`src/rtl/enc8b10b_pkg.sv`:
```
// Shared 8b/10b definitions: disparity constants, RD- sub-block code tables,
// the legal K-character list and the x.A7 trigger sets.
package enc8b10b_pkg;

  localparam logic RD_NEG = 1'b0;
  localparam logic RD_POS = 1'b1;

  // abcdei for D.0..D.31 at RD-; RD+ forms are derived in the lane encoder.
  localparam logic [5:0] CODE6_NEG [32] = '{
    6'b100111, 6'b011101, 6'b101101, 6'b110001, 6'b110101, 6'b101001, 6'b011001, 6'b111000,
    6'b111001, 6'b100101, 6'b010101, 6'b110100, 6'b001101, 6'b101100, 6'b011100, 6'b010111,
    6'b011011, 6'b100011, 6'b010011, 6'b110010, 6'b001011, 6'b101010, 6'b011010, 6'b111010,
    6'b110011, 6'b100110, 6'b010110, 6'b110110, 6'b001110, 6'b101110, 6'b011110, 6'b101011
  };

  // fghj for D.x.0..D.x.P7 at RD-.
  localparam logic [3:0] CODE4_NEG [8] = '{
    4'b1011, 4'b1001, 4'b0101, 4'b1100, 4'b1101, 4'b1010, 4'b0110, 4'b1110
  };

  localparam logic [5:0] K28_6B_NEG   = 6'b001111;
  localparam logic [3:0] CODE4_A7_NEG = 4'b0111;

  function automatic logic is_legal_k(input logic [7:0] b);
    return (b[4:0] == 5'd28) ||
           ((b[7:5] == 3'd7) && ((b[4:0] == 5'd23) || (b[4:0] == 5'd27) ||
                                 (b[4:0] == 5'd29) || (b[4:0] == 5'd30)));
  endfunction

  function automatic logic a7_at_neg(input logic [4:0] x);
    return (x == 5'd17) || (x == 5'd18) || (x == 5'd20);
  endfunction

  function automatic logic a7_at_pos(input logic [4:0] x);
    return (x == 5'd11) || (x == 5'd13) || (x == 5'd14);
  endfunction

  function automatic logic balanced6(input logic [5:0] v);
    return $countones(v) == 3;
  endfunction

  function automatic logic balanced4(input logic [3:0] v);
    return $countones(v) == 2;
  endfunction

endpackage

```
`src/rtl/enc8b10b_lane.sv`:
```
// Combinational single-byte 8b/10b encoder stage; running disparity in, out.
// Illegal K requests fall back to the D code of the same byte and flag k_err.
module enc8b10b_lane
  import enc8b10b_pkg::*;
(
  input  logic [7:0] data,
  input  logic       k,
  input  logic       rd_in,
  output logic [9:0] code,
  output logic       rd_next,
  output logic       k_err
);

  logic [4:0] x;
  logic [2:0] y;
  logic       k_ok;
  logic       k28;
  logic       rd6;
  logic [5:0] six_neg;
  logic [5:0] six;
  logic [3:0] four_neg;
  logic [3:0] four;

  assign x     = data[4:0];
  assign y     = data[7:5];
  assign k_ok  = k && is_legal_k(data);
  assign k_err = k && !k_ok;
  assign k28   = k_ok && (x == 5'd28);

  always_comb begin
    six_neg = k28 ? K28_6B_NEG : CODE6_NEG[x];
    // D.7 is balanced yet still has a distinct RD+ form.
    six = ((rd_in == RD_POS) && (!balanced6(six_neg) || (x == 5'd7))) ? ~six_neg : six_neg;
    rd6 = balanced6(six_neg) ? rd_in : ~rd_in;

    if ((y == 3'd7) && (k_ok || ((rd6 == RD_NEG) && a7_at_neg(x)) ||
                        ((rd6 == RD_POS) && a7_at_pos(x))))
      four_neg = CODE4_A7_NEG;
    else
      four_neg = CODE4_NEG[y];

    // K28.1/.2/.5/.6 invert the balanced 4b code when the 6b block left RD-.
    if (k28 && (y inside {3'd1, 3'd2, 3'd5, 3'd6}))
      four = (rd6 == RD_POS) ? four_neg : ~four_neg;
    else
      four = ((rd6 == RD_POS) && (!balanced4(four_neg) || (y == 3'd3))) ? ~four_neg : four_neg;

    rd_next = balanced4(four_neg) ? rd6 : ~rd6;
    code    = {six, four};
  end

endmodule

```
`src/rtl/enc8b10b_multi.sv`:
```
// Multi-lane 8b/10b encoder with registered output and RD chained across lanes/beats.
// Optional ENC8B10B_RD_FORCE_EN adds rd_force/rd_force_val to override lane 0's RD.
module enc8b10b_multi
  import enc8b10b_pkg::*;
#(
  parameter int LANES        = 2,
  parameter int OUT_REG_SKID = 0
) (
  input  logic                  BYTECLK,
  input  logic                  RESET_N,
  input  logic [8*LANES-1:0]    data_in,
  input  logic [LANES-1:0]      k_in,
  input  logic                  in_valid,
  output logic                  in_ready,
  output logic [10*LANES-1:0]   data_out,
  output logic                  out_valid,
  input  logic                  out_ready,
  output logic [LANES-1:0]      code_err,
  output logic                  rd_out
`ifdef ENC8B10B_RD_FORCE_EN
  ,
  input  logic                  rd_force,
  input  logic                  rd_force_val
`endif
);

  logic                  rd_reg;
  logic [LANES:0]        rd_chain;
  logic [10*LANES-1:0]   enc_code;
  logic [LANES-1:0]      enc_err;
  logic                  valid_reg;
  logic [10*LANES-1:0]   data_reg;
  logic [LANES-1:0]      err_reg;
  logic                  rdo_reg;
  logic                  accept;

`ifdef ENC8B10B_RD_FORCE_EN
  assign rd_chain[0] = rd_force ? rd_force_val : rd_reg;
`else
  assign rd_chain[0] = rd_reg;
`endif

  genvar gi;
  generate
    for (gi = 0; gi < LANES; gi++) begin : g_lane
      enc8b10b_lane u_lane (
        .data    (data_in[8*gi +: 8]),
        .k       (k_in[gi]),
        .rd_in   (rd_chain[gi]),
        .code    (enc_code[10*gi +: 10]),
        .rd_next (rd_chain[gi+1]),
        .k_err   (enc_err[gi])
      );
    end
  endgenerate

  assign accept = in_valid && in_ready;

  always_ff @(posedge BYTECLK or negedge RESET_N) begin
    if (!RESET_N)
      rd_reg <= RD_NEG;
    else if (accept)
      rd_reg <= rd_chain[LANES];
  end

  generate
    if (OUT_REG_SKID == 0) begin : g_direct
      assign in_ready = !valid_reg || out_ready;

      always_ff @(posedge BYTECLK or negedge RESET_N) begin
        if (!RESET_N) begin
          valid_reg <= 1'b0;
          data_reg  <= '0;
          err_reg   <= '0;
          rdo_reg   <= RD_NEG;
        end else if (in_ready) begin
          valid_reg <= in_valid;
          if (in_valid) begin
            data_reg <= enc_code;
            err_reg  <= enc_err;
            rdo_reg  <= rd_chain[LANES];
          end
        end
      end
    end else begin : g_skid
      logic                skid_valid_reg;
      logic [10*LANES-1:0] skid_data_reg;
      logic [LANES-1:0]    skid_err_reg;
      logic                skid_rd_reg;

      // in_ready only looks at registered state, breaking the out_ready path.
      assign in_ready = !skid_valid_reg;

      always_ff @(posedge BYTECLK or negedge RESET_N) begin
        if (!RESET_N) begin
          valid_reg      <= 1'b0;
          data_reg       <= '0;
          err_reg        <= '0;
          rdo_reg        <= RD_NEG;
          skid_valid_reg <= 1'b0;
          skid_data_reg  <= '0;
          skid_err_reg   <= '0;
          skid_rd_reg    <= RD_NEG;
        end else if (!valid_reg || out_ready) begin
          if (skid_valid_reg) begin
            valid_reg      <= 1'b1;
            data_reg       <= skid_data_reg;
            err_reg        <= skid_err_reg;
            rdo_reg        <= skid_rd_reg;
            skid_valid_reg <= 1'b0;
          end else begin
            valid_reg <= in_valid;
            if (in_valid) begin
              data_reg <= enc_code;
              err_reg  <= enc_err;
              rdo_reg  <= rd_chain[LANES];
            end
          end
        end else if (accept) begin
          skid_valid_reg <= 1'b1;
          skid_data_reg  <= enc_code;
          skid_err_reg   <= enc_err;
          skid_rd_reg    <= rd_chain[LANES];
        end
      end
    end
  endgenerate

  assign out_valid = valid_reg;
  assign data_out  = data_reg;
  assign code_err  = err_reg;
  assign rd_out    = rdo_reg;

endmodule

```
`config.mk`:
```
export PLATFORM = ihp-sg13g2
export DESIGN_NAME = enc8b10b_multi
export DESIGN_NICKNAME = d
export VERILOG_FILES = /design/src/rtl/enc8b10b_pkg.sv /design/src/rtl/enc8b10b_lane.sv /design/src/rtl/enc8b10b_multi.sv
export SDC_FILE = /design/constraint.sdc
export NUM_CORES = 1
export LEC_CHECK = 0
export BUFFER_PORTS_ARGS = -buffer_cell sg13g2_buf_2
export CORE_MARGIN = 22
export CORE_UTILIZATION = 42
export DETAILED_ROUTE_END_ITERATION = 10
export PLACE_DENSITY = 0.59
export SETUP_SLACK_MARGIN = 0.05
export SLEW_MARGIN = 20
export SYNTH_ARGS = -nofsm -noshare
export SYNTH_HDL_FRONTEND = slang
export SYNTH_SLANG_ARGS = --single-unit
```
`constraint.sdc`:
```
create_clock -name BYTECLK -period 2.15 [get_ports BYTECLK]
set_clock_uncertainty 0.05 [all_clocks]
set_input_delay 0.1075 -clock BYTECLK [delete_from_list [all_inputs] [get_ports BYTECLK]]
set_output_delay 0.1075 -clock BYTECLK [all_outputs]
set_load 0.02 [all_outputs]
```
== After elaboration in Yosys (flattened, before gate mapping) ==
Memory sizes are Yosys's and may differ from the RTL's.
Cells that the tools add are included.
Storage, ports and cells
  memory bits (read-only): 448
  memories: 4
  register bits: 25
  input port bits: 22
  output and inout bits: 25
  bits in latches: 0
  RAM bits: 0
  logic and storage cells: 161
Operators by class
  shifts and indexed selects: 0
  add/sub/neg operators: 16
  order comparisons: 4
  divide/modulo/power cells: 0
  bitwise gates (word level): 12
  $mul: 0
  mux-type cells: 24
  reductions and logical operators: 56
  equal/unequal tests: 40
Memories
  (no name shown): depth 32, bits a word 6, read ports 1, clocked after memory_dff 0, wr ports 0, RTL line enc8b10b_lane.sv:31  | six_neg = k28 ? K28_6B_NEG : CODE6_NEG[x];
  (no name shown): depth 32, bits a word 6, read ports 1, clocked after memory_dff 0, wr ports 0, RTL line enc8b10b_lane.sv:31
  (no name shown): depth 8, bits a word 4, read ports 1, clocked after memory_dff 0, wr ports 0, RTL line enc8b10b_lane.sv:40  | four_neg = CODE4_NEG[y];
  (no name shown): depth 8, bits a word 4, read ports 1, clocked after memory_dff 0, wr ports 0, RTL line enc8b10b_lane.sv:40
Operator list (number)
  $add A32 B32 Y32: 6
  $eq A32 B3 Y1 const B: 4
  $eq A5 B5 Y1 const B: 16
  $mux W4: 12
  $mux W6: 8
  $eq A5 B4 Y1 const B: 6
  $logic_or A1 B1 Y1: 25
  $logic_and A1 B1 Y1: 21
  $add A1 B1 Y2: 10
  $eq A3 B3 Y1 const B: 6
  $eq A3 B2 Y1 const B: 4
  $ge A6 B6 Y1 const B: 2
  $not A5 Y6: 2
  $not A6 Y6: 2
  $eq A5 B3 Y1 const B: 2
  $ge A4 B4 Y1 const B: 2
  $not A3 Y4: 2
  $not A4 Y4: 2
  $reduce_bool A4 Y1: 2
  $logic_not A1 Y1: 7
  $eq A3 B1 Y1 const B: 2
  $mux W1: 4
  $not A1 Y1: 4
  $reduce_and A2 Y1: 1

== Depth between registers and ports, before layout ==
Gate-level depths: netlist of run 1.
  depth after elaboration: 40
  mapped depth: 11
  gate-level depth less buffers: 8

== Cells and area by module ==
From an unflattened synthesis of run 1, not the netlist that was laid out.
Second synthesis, totals
  cells, all modules: 310
  area, all modules: 4396.1 sq um
By module, submodules not included
  enc8b10b_multi: area each 1680.1 sq um, cells an instance 52, instances 1, seq. area each 1175.7 sq um
  enc8b10b_lane at g_lane[1].u_lane: area each 1366.2 sq um, cells an instance 126, instances 1, seq. area each 0.0 sq um
  enc8b10b_lane at g_lane[0].u_lane: area each 1349.8 sq um, cells an instance 132, instances 1, seq. area each 0.0 sq um

== Worst setup path before layout of run 1 ==
Ideal clock, no wire load.
  kind: input to register
  start point: in data_in[1]
  end point: reg data_reg[10] (netlist: data_out[10])
  data required time: 1.972 ns
  buffers on the path: 2
  setup time: 0.128 ns
  arrival time: 1.336 ns
  path slack: 0.635 ns
  stages: 10
  cell sequence: buf_16 or2_2 a21oi_2 a221oi_1 and3_1 buf_8 or4_1 nand3_1 xor2_1 o21ai_1
On the way
  longest elaborated chain between the ends: 40
  elaborated cells on any way between the ends: 66
  classes of those cells: 11 x add/sub; 14 x eq/ne; 11 x mux; 5 x bitwise; 24 x reduce/logical; 1 x memory
Ends and longest elaborated chain
  start: declaration: RTL line enc8b10b_multi.sv:11  | input logic [8*LANES-1:0] data_in,
  parallel branches: the longest is 23 deep, another holds $add A32 B32 Y32
  $mux W1 (*): RTL line enc8b10b_lane.sv:48  | rd_next = balanced4(four_neg) ? rd6 : ~rd6;
  $not A1 Y1: RTL line enc8b10b_lane.sv:34  | rd6 = balanced6(six_neg) ? rd_in : ~rd_in;
  $mux W1 (*): RTL line enc8b10b_lane.sv:34
  $not A1 Y1: RTL line enc8b10b_lane.sv:36  | if ((y == 3'd7) && (k_ok || ((rd6 == RD_NEG) && a7_at_neg(x)) ||
  $logic_and A1 B1 Y1: RTL line enc8b10b_lane.sv:36
  $logic_or A1 B1 Y1 (2 in a row): RTL line enc8b10b_lane.sv:36
  $logic_and A1 B1 Y1: RTL line enc8b10b_lane.sv:36
  $mux W4: RTL line enc8b10b_lane.sv:36
  $add A1 B1 Y2 (not written as such): RTL line enc8b10b_pkg.sv:43  | return $countones(v) == 2;
  $add A32 B32 Y32 (not written as such): RTL line enc8b10b_pkg.sv:43
  $eq A32 B3 Y1: RTL line enc8b10b_pkg.sv:43
  $logic_not A1 Y1: RTL line enc8b10b_lane.sv:46  | four = ((rd6 == RD_POS) && (!balanced4(four_neg) || (y == 3'd3))) ? ~four_neg : four_neg;
  $logic_or A1 B1 Y1: RTL line enc8b10b_lane.sv:46
  $logic_and A1 B1 Y1: RTL line enc8b10b_lane.sv:46
  $mux W4: RTL line enc8b10b_lane.sv:46
  $mux W4 (*): RTL line enc8b10b_lane.sv:43  | if (k28 && (y inside {3'd1, 3'd2, 3'd5, 3'd6}))
  end signal: assignment: RTL line enc8b10b_multi.sv:79  | data_reg <= enc_code;
  end: declaration: RTL line enc8b10b_multi.sv:32  | logic [10*LANES-1:0] data_reg;
Mark *: on every way between the ends. The select of a mux whose other input is x is not followed.
A chain may end at the register's enable or synchronous reset.

== Final worst setup path of run 1 ==
  start point: in data_in[0]
  end point: reg data_reg[19] (netlist: data_out[19])
On the way
  longest elaborated chain between the ends: 26
  elaborated cells on any way between the ends: 48
  classes of those cells: 8 x add/sub; 13 x eq/ne; 7 x mux; 2 x bitwise; 17 x reduce/logical; 1 x memory
Ends and longest elaborated chain
  parallel branches: the longest is 23 deep, another holds $add A32 B32 Y32
  $mux W1 (*): RTL line enc8b10b_lane.sv:48
  $logic_and A1 B1 Y1 (*): RTL line enc8b10b_lane.sv:33  | six = ((rd_in == RD_POS) && (!balanced6(six_neg) || (x == 5'd7))) ? ~six_neg : six_neg;
  $mux W6 (*): RTL line enc8b10b_lane.sv:33
Marked as above.

==> results_dict.tcl, run 1 <==
set metrics [dict create \
    status "completed" \
    viasPerCell 6.197 \
    grt_remaining_overflow 0 \
    worst_slack_ns 0.4852 \
    dr_total_vias 2268 \
    yosysWarnings 1 \
    avgSynthCellArea_um2 12.85 \
    die_y_um 141.9 \
    synth_xor_area_frac 0.1119 \
    cts.sinks 24 \
    finalHoldViolCount 0 \
    synth_top_area_frac 0.2923 \
    path_clk_slew_ns 0.04 \
    ios 47 \
    wire_per_inst_um 22.28 \
    worstSetupStartpointType "input pin" \
    period_minus_slack_ns 1.665 \
    synth_commonest_cells "o21ai_1 (52), nand2_1 (45), dfrbpq_1 (24)" \
    cts_tree "done" \
    drtAntennaViolNets 0 \
    htreeDepth 2 \
    critPathCaptureType "register" \
    cts_setup_buffers 0 \
    peakVddDrop_mv 6.343 \
    final_nets 390 \
    min_period_over_period 0.7743 \
    cts_root_buf "buf_4" \
    yosysSeqAreaShare 0.2923 \
    drc 0 \
    track_usage 0.05536 \
    setup-violations-final 0 \
    fp.dieArea_um2 20130 \
    max-slew-margin-rel 0.8291 \
    worstMarginPinSlew_ns 0.4285 \
    cts_buffers 5 \
    post_cts_resized 0 \
    tap-cell-count 0 \
    clkLatencyLatePin_ns 0.19 \
    synth_mux_area_frac 0.02255 \
    synthCells 313 \
    critPathArrivalTime_ns 1.67 \
    grt_antenna_before_repair 0 \
    setup_tns_ns 0 \
    leakage_nw 312.2 \
    post-dp-hpwl_um 6828 \
    rows 25 \
    nFillCells 594 \
    n_antenna_cell 0 \
    start_util 0.4368 \
    synth_most_common_cell "o21ai_1" \
    rsz0062_at_grt "no" \
    synth_compound_area_frac 0.2273 \
    final_layout_size_suffix_gt1_frac 0.1585 \
    final_util 0.4824 \
    final_area_um2 4442 \
    grt_pass1_vias 2309 \
    crit_type "in2reg" \
    drt_iter0_markers 109 \
    largest_register_ffs 20 \
    min-delay-path-class "in2reg" \
    synth_area_leader_cell "dfrbpq_1" \
    synth_top_flop_cell "dfrbpq_1" \
    netlist_area_um2 4023 \
    timing.fmax_ghz 0.6007 \
    place_congestion 0.5137 \
    pre_cts_ws_ns 0.3160 \
    drv_slew 0 \
    synth.ff_latch_count 24 \
    core-area_um2 9208 \
    ctsHoldBuffers 0 \
    placed_area_um2 4369 \
    maxCapViolCount 0 \
    synth_simple_gate_area_share 0.2621 \
    drv_fanout 0 \
    syn-num-nets 335 \
    die_w_um 141.9 \
    synth_area_leaders "dfrbpq_1 (29%), o21ai_1 (12%), nand2_1 (8.1%)" \
    grt_pass1_wl_um 12950 \
    cp_max_fo 8 \
    grt_max_degree 9 \
    powerDensity_nw_per_um2 357.7 \
    synth_comb_area_leader "simple AND/OR/NAND/NOR gates" \
    totalWireLength_um 8154 \
    syn_to_final_growth_pct 10.42 \
    ys_types 33 \
    required_ns 2.16 \
    cts_buffer_depth 2 \
    portBuffers 46 \
    firstDrtPassIters 4 \
]
==> worst max-delay path: stages <==
cell,delay (ns)
buf_2,0.07
buf_1,0.13
nand2_1,0.10
nor2_1,0.08
a221oi_1,0.28
and3_1,0.28
or2_2,0.13
o21ai_1,0.21
xor2_1,0.17
o21ai_1,0.11
==> cell usage in the layout, fill, tap and decap left out <==
| cell | instances |
|---|---|
| nor3_1 | 6 |
| nor2b_1 | 2 |
| a22oi_1 | 4 |
| or2_1 | 5 |
| nand4_1 | 5 |
| and2_1 | 4 |
| a21oi_1 | 21 |
| mux2_1 | 5 |
| dfrbpq_1 | 24 |
| a221oi_1 | 8 |
| nor4_1 | 2 |
| a21o_1 | 5 |
| or4_1 | 2 |
| buf_1 | 24 |
| nand3_1 | 15 |
| inv_1 | 17 |
| nand2_1 | 45 |
| and3_1 | 3 |
| xnor2_1 | 18 |
| a21oi_2 | 2 |
| or3_1 | 2 |
| buf_2 | 46 |
| o21ai_1 | 52 |
| nor2_1 | 21 |
| buf_4 | 5 |
| or2_2 | 2 |
| and2_2 | 1 |
| or4_2 | 2 |
| and4_1 | 1 |
| nand2b_1 | 4 |
| xor2_1 | 13 |
==> per-stage QoR <==
step,hold WS [ns],std cells,power [W]
4_1_cts,0.02571,366,0.001610
2_1_floorplan,0.1543,313,0.001249
5_1_grt,0.03115,366,0.001683
6_report,0.03175,366,0.001589
3_3_place_gp,0.2207,361,0.001426
3_5_place_dp,0.2251,361,0.001435
==> cell families after synthesis <==
kind of cell    after synthesis
compound gates               92
xor+xnor                     31
buf+inv                      39
flops                        24
mux                           5
simple gates                122
==> path summary, 6_finish.rpt <==
check                           slack (ns)           end  cells past startpoint         start
worst max-delay path                  0.49  data_out[19]                     10    data_in[0]
worst min-delay path                  0.03     out_valid                      2      in_valid
worst max register to register        0.67  data_out[19]                      7        rd_reg
worst min register to register        0.23  data_out[17]                      2  data_out[17]
max in group asynchronous             1.46   data_out[5]                      3       RESET_N
min in group asynchronous             0.08  data_out[14]                      1       RESET_N
==> area by class of cell <==
cell class,instances,area [um2],share of cell area
sequential,24,1176,0.2647
timing repair buffer,70,591.5,0.1332
clock buffer,5,72.58,0.01634
inverter,17,92.53,0.02083
multi-input combinational,250,2509,0.5650
==> power by group <==
part / internal (W) / switching, W / total, W
sequential: 0.000777 / 0.0000433 / 0.000820
combinational: 0.000248 / 0.000347 / 0.000594
clock: 0.0000856 / 0.0000884 / 0.000174
total: 0.00111 / 0.000478 / 0.00159
==> per-layer routing <==
| layer | GRT usage | share of wire | vias to the layer above | wire (um) |
|---|---|---|---|---|
| Metal1 | - | - | 1207 | - |
| Metal4 | 0 | 0.0099 | 0 | 81 |
| Metal5 | 0 | 0 | - | 0 |
| Metal3 | 0.1013 | 0.52 | 21 | 4215 |
| Metal2 | 0.1222 | 0.47 | 1040 | 3856 |
Note: power is estimated with default switching activity, not from simulation.
==> run 2: changes to the inputs <==
Clock period 2.15 ns to 1.64 ns, I/O delays scaled along.
==> run 2 against run 1 <==
Compared with the run above:
- flip-flop and latch count is the same
- via count is 0.49% lower
- final area rose by 1.6%
- global-route usage hardly changed
- count of clock-buffer cells in the layout stayed put
- critical path type unchanged
==> results_dict.tcl, run 2 (synthesized netlist as in run 1, its figures left out) <==
set metrics [dict create \
    final_nets 399 \
    firstDrtPassIters 4 \
    drv_slew 0 \
    metal2Wirelength_um 3889 \
    crit_family "compound AO/OA/AOI/OAI gates" \
    peakVddDrop_mv 4.218 \
    route.metal3.wl_um 4274 \
    crit_type "in2reg" \
    fp.dieArea_um2 20130 \
    ctsHoldBuffers 0 \
    crit_chain "buf_2 -> o21ai_1 -> a21oi_1 -> o21ai_1 -> a21oi_2 -> or2_2 -> o21ai_1 -> xor2_1 -> o21ai_1" \
    drt_iter0_markers 128 \
    cts_buffers 5 \
    seq_area_um2 1176 \
    tap-cell-count 0 \
    cp_max_fo 8 \
    layout_common_cells "o21ai_1 (52), buf_2 (47), nand2_1 (45)" \
    critPathArrivalTime_ns 1.42 \
    cts.sinks 24 \
    cpMaxStageDelayCell "xor2_1" \
    drv_fanout 0 \
    leakage_nw 307.0 \
    worstMarginPinSlew_ns 0.4283 \
    drc 0 \
    place_congestion 0.5074 \
    drtAntennaViolNets 0 \
    nFillCells 600 \
    cts_buffer_depth 2 \
    die_w_um 141.9 \
    grt_max_degree 9 \
    timing.hold.ws_ns 0.01530 \
    syn_to_final_growth_pct 12.18 \
    critPathCaptureType "register" \
    viasPerCell 6.019 \
    post-dp-hpwl_um 6915 \
    multiInputGateArea_um2 2513 \
    critPathMostFrequentCell "o21ai_1" \
    start_util 0.4368 \
    worstSetupStartpointType "input pin" \
    crit_buf_inv 1 \
    final_common_cell "o21ai_1" \
    status "completed" \
    powerDensity_nw_per_um2 464.5 \
    rsz0062_at_grt "no" \
    ios 47 \
    cts_root_buf "buf_4" \
    largest_register_ffs 20 \
    portBuffers 46 \
    n_antenna_cell 0 \
    cts_tree "done" \
    maxCapViolCount 0 \
    track_usage 0.05576 \
    rows 25 \
    period_minus_slack_ns 1.398 \
    setup-violations-final 0 \
    htreeDepth 2 \
    grt_remaining_overflow 0 \
    totalWireLength_um 8250 \
    finalHoldViolCount 0 \
    final_layout_size_suffix_gt1_frac 0.1600 \
    wire_per_inst_um 22.00 \
    path_clk_slew_ns 0.05 \
    grt_pass1_wl_um 13180 \
    min_period_over_period 0.8527 \
    min-delay-path-class "in2reg" \
    max-slew-margin-rel 0.8292 \
    grt_pass1_vias 2356 \
    required_ns 1.66 \
    critical_path.max_stage_delay_ns 0.21 \
    grt_antenna_before_repair 0 \
    dr_total_vias 2257 \
    clkLatencyLatePin_ns 0.19 \
    die_y_um 141.9 \
    timing.fmax_ghz 0.7151 \
    core-area_um2 9208 \
    metal4_length_um 86 \
    setup_tns_ns 0 \
]
run 2: per-stage QoR:
| step | total power [W] | instances | utilization | cell area (um2) | setup slack (ns) |
|---|---|---|---|---|---|
| 6_report | 0.002096 | 375 | 0.4900 | 4512 | 0.2416 |
| 5_1_grt | 0.002218 | 375 | 0.4900 | 4512 | 0.06656 |
| 4_1_cts | 0.002116 | 374 | 0.4887 | 4500 | 0.2167 |
| 3_5_place_dp | 0.001887 | 369 | 0.4808 | 4427 | 0.01408 |
| 3_3_place_gp | 0.001877 | 369 | 0.4808 | 4427 | 0.05585 |
| 2_1_floorplan | 0.001637 | 313 | - | 4023 | 0.1508 |
run 2: final cells by class:
type,instances,area share
multi-input combinational,250,0.5569
sequential,24,0.2606
inverter,17,0.02051
timing repair buffer,79,0.1460
clock buffer,5,0.01608
run 2: metal layers:
metal	vias to the layer above	part of all wire	track usage
Metal1	1224	-	-
Metal2	1008	0.47	0.1226
Metal3	25	0.52	0.1023
Metal4	0	0.010	0
Metal5	-	0	0
run 2: where the power goes:
part,internal (W),switching (W)
combinational,0.000331,0.000458
clock,0.000112,0.000117
sequential,0.00102,0.0000592
total,0.00146,0.000633
run 2: worst register-to-register path, delay by kind of cell, from the launching register on:
family / cells / stage delay, ns
AO/OA/AOI/OAI: 2 / 0.30
XOR/XNOR: 2 / 0.28
buffers and inverters: 1 / 0.08
flip-flops: 1 / 0.23
AND/OR/NAND/NOR: 2 / 0.32
run 2: final timing paths:
check / start / endpoint / slack, ns / depth (start not counted)
worst max-delay path: data_in[0] / data_out[18] / 0.24 / 9
worst min-delay path: in_valid / out_valid / 0.02 / 2
worst max register to register: rd_reg / data_out[18] / 0.26 / 7
worst min register to register: data_out[1] / data_out[1] / 0.23 / 2
max in group asynchronous: RESET_N / data_out[9] / 1.17 / 2
min in group asynchronous: RESET_N / data_out[0] / 0.10 / 1
run 2: timing repair:
action	4_1_cts	5_1_grt
setup buffers	0	1
gates resized for setup	0	1
endpoints found under the setup margin	0	3
==> run 3: changes to the inputs <==
Settings changed: GPL_TIMING_DRIVEN set to 0.
==> run 3 against run 2 <==
Compared with the run above:
- fmax decreased by 5.0%
- critical endpoint is now data_out[10]
- non-clock buffer count increased by 10
- largest cell class unchanged
- count of clock-buffer cells in the layout is the same
- final cell count increased by 2.7%
- critical path depth increased by 2
- via count up 1.1%
- first-iteration DRC count decreased by 10%
- worst hold slack better by 0.055 ns
- combinational power is 6.0% higher
- critical path type unchanged
- sequential power is essentially flat
- die area unchanged
- register-to-register slack improved by 0.03 ns
==> results_dict.tcl, run 3 (synthesized netlist as in run 1, its figures left out) <==
set metrics [dict create \
    cpMaxStageDelayCell "or4_2" \
    portBuffers 40 \
    dr_total_vias 2282 \
    tap-cell-count 0 \
    critPathMostFrequentCell "nand3_1" \
    combPwrFrac 0.390 \
    syn_to_final_growth_pct 16.46 \
    p_sw_frac 0.3006 \
    leakage_nw 300.8 \
    crit_family "simple AND/OR/NAND/NOR gates" \
    largest_register_ffs 20 \
    timing.fmax_ghz 0.6791 \
    grt_use_metal4 0 \
    switchingPower_w 0.0006439 \
    period_minus_slack_ns 1.473 \
    cts_root_buf "buf_4" \
    final_common_cell "o21ai_1" \
    drc 0 \
    htreeDepth 2 \
    grt_antenna_before_repair 0 \
    crit_buf_inv 3 \
    grt_max_degree 9 \
    cts_tree "done" \
    setup-violations-final 0 \
    path_clk_slew_ns 0.05 \
    layout_common_cells "o21ai_1 (52), buf_2 (48), nand2_1 (44)" \
    die_y_um 141.9 \
    gr-usage-metal3 0.1105 \
    critPathArrivalTime_ns 1.50 \
    cts_buffers 5 \
    max-slew-margin-rel 0.9065 \
    rsz0062_at_grt "no" \
    status "completed" \
    crit_end "data_out[10]" \
    final_util 0.5088 \
    ios 47 \
    drt_iter0_markers 115 \
    firstDrtPassIters 4 \
    core-area_um2 9208 \
    viasPerCell 5.927 \
    worstMarginPinSlew_ns 0.2343 \
    wire_per_inst_um 22.55 \
    drv_slew 0 \
    powerDensity_nw_per_um2 457.3 \
    cts_buffer_depth 2 \
    grt_pass1_wl_um 13820 \
    min-delay-path-class "in2reg" \
    critical_path.max_stage_delay_ns 0.23 \
    cp_max_fo 8 \
    grt_remaining_overflow 0 \
    required_ns 1.66 \
    die_w_um 141.9 \
    peakVddDrop_mv 2.472 \
    final_nets 409 \
    rows 25 \
    worstSetupStartpointType "input pin" \
    drtAntennaViolNets 0 \
    reg2reg_to "data_out[19]" \
    drv_fanout 0 \
    reg2reg_slack_ns 0.29 \
    totalWireLength_um 8682 \
    fp.dieArea_um2 20130 \
    use_metal2 0.1314 \
    track_usage 0.05998 \
    critPathCaptureType "register" \
    place_congestion 0.5075 \
    r2r_cells 9 \
    cts.sinks 24 \
    final_layout_size_suffix_gt1_frac 0.1740 \
    crit_chain "buf_2 -> buf_1 -> buf_1 -> nand2_1 -> nand3_1 -> nand3_1 -> or2_1 -> or4_2 -> nand3_1 -> xor2_1 -> o21ai_1" \
    min_period_over_period 0.8979 \
    worst-path-stages 11 \
    n_antenna_cell 0 \
    clkLatencyLatePin_ns 0.19 \
    power.internal_w 0.001498 \
    maxCapViolCount 0 \
    p_clk_frac 0.108 \
    finalHoldViolCount 0 \
    post-dp-hpwl_um 7233 \
    crit_start "data_in[9]" \
    crit_type "in2reg" \
    setup_tns_ns 0 \
    worstReg2RegStart "rd_reg" \
    p_seq_frac 0.502 \
    start_util 0.4368 \
    top_usage_layer "Metal2" \
    grt_pass1_vias 2390 \
]
## run 3: stage by stage
| stage | hold slack, ns | std cells | worst slack (ns) | area [um2] | power [W] |
|---|---|---|---|---|---|
| after floorplan | 0.1288 | 313 | 0.1508 | 4023 | 0.001637 |
| after global placement | 0.1985 | 353 | -0.03706 | 4385 | 0.001898 |
| after detailed placement | 0.2059 | 375 | -0.2140 | 4545 | 0.001923 |
| after CTS | 0.002036 | 383 | 0.07065 | 4654 | 0.002163 |
| after global routing | 0.08226 | 385 | 0.05379 | 4685 | 0.002275 |
| final | 0.06987 | 385 | 0.1675 | 4685 | 0.002142 |
## run 3: what timing repair did
action | 4_1_cts | 5_1_grt
hold buffers | 0 | 1
pin swaps | 2 | 1
gates resized for setup | 1 | 3
endpoints found under the setup margin | 8 | 15
endpoints found under the hold margin | 0 | 1
setup buffers | 3 | 1
## run 3: worst register-to-register path: cells and delay by family (launching register included)
family / cells / stage delay (ns)
DFF: 1 / 0.23
buffers and inverters: 3 / 0.30
and+or+nand+nor: 2 / 0.26
xor gates and xnor gates: 2 / 0.27
AOI/OAI and AO/OA: 2 / 0.12
## run 3: metal layers
| metal | wire [um] | vias to the layer above |
|---|---|---|
| Metal2 | 4081 | 1003 |
| Metal4 | 114 | 2 |
| Metal1 | - | 1243 |
| Metal5 | 7 | - |
| Metal3 | 4479 | 34 |
## run 3: worst min path at each step
stage                         start           to  cells past startpoint
after floorplan             RESET_N  code_err[0]                      0
after CTS                  in_valid    out_valid                      2
after global routing      out_ready    out_valid                      3
final                     out_ready    out_valid                      3
after detailed placement   in_valid    out_valid                      2
after global placement     in_valid    out_valid                      2
## run 3: area by class of cell
type / instances / area, um2
clock buffers: 5 / 72.58
inverters: 17 / 92.53
repair buffers: 67 / 582.4
plain buffers: 22 / 244.9
fillers: 589 / 4523
flip-flops and latches: 24 / 1176
multi-input cells: 250 / 2517
## run 3: power groups by stage
stage | Combinational, W | Clock, W | Sequential (W)
finish | 0.000836 | 0.000230 | 0.00108
global route | 0.000927 | 0.000255 | 0.00109
floorplan | 0.000460 | 0 | 0.00118
detailed placement | 0.000834 | 0 | 0.00109
CTS | 0.000847 | 0.000236 | 0.00108
global placement | 0.000815 | 0 | 0.00108
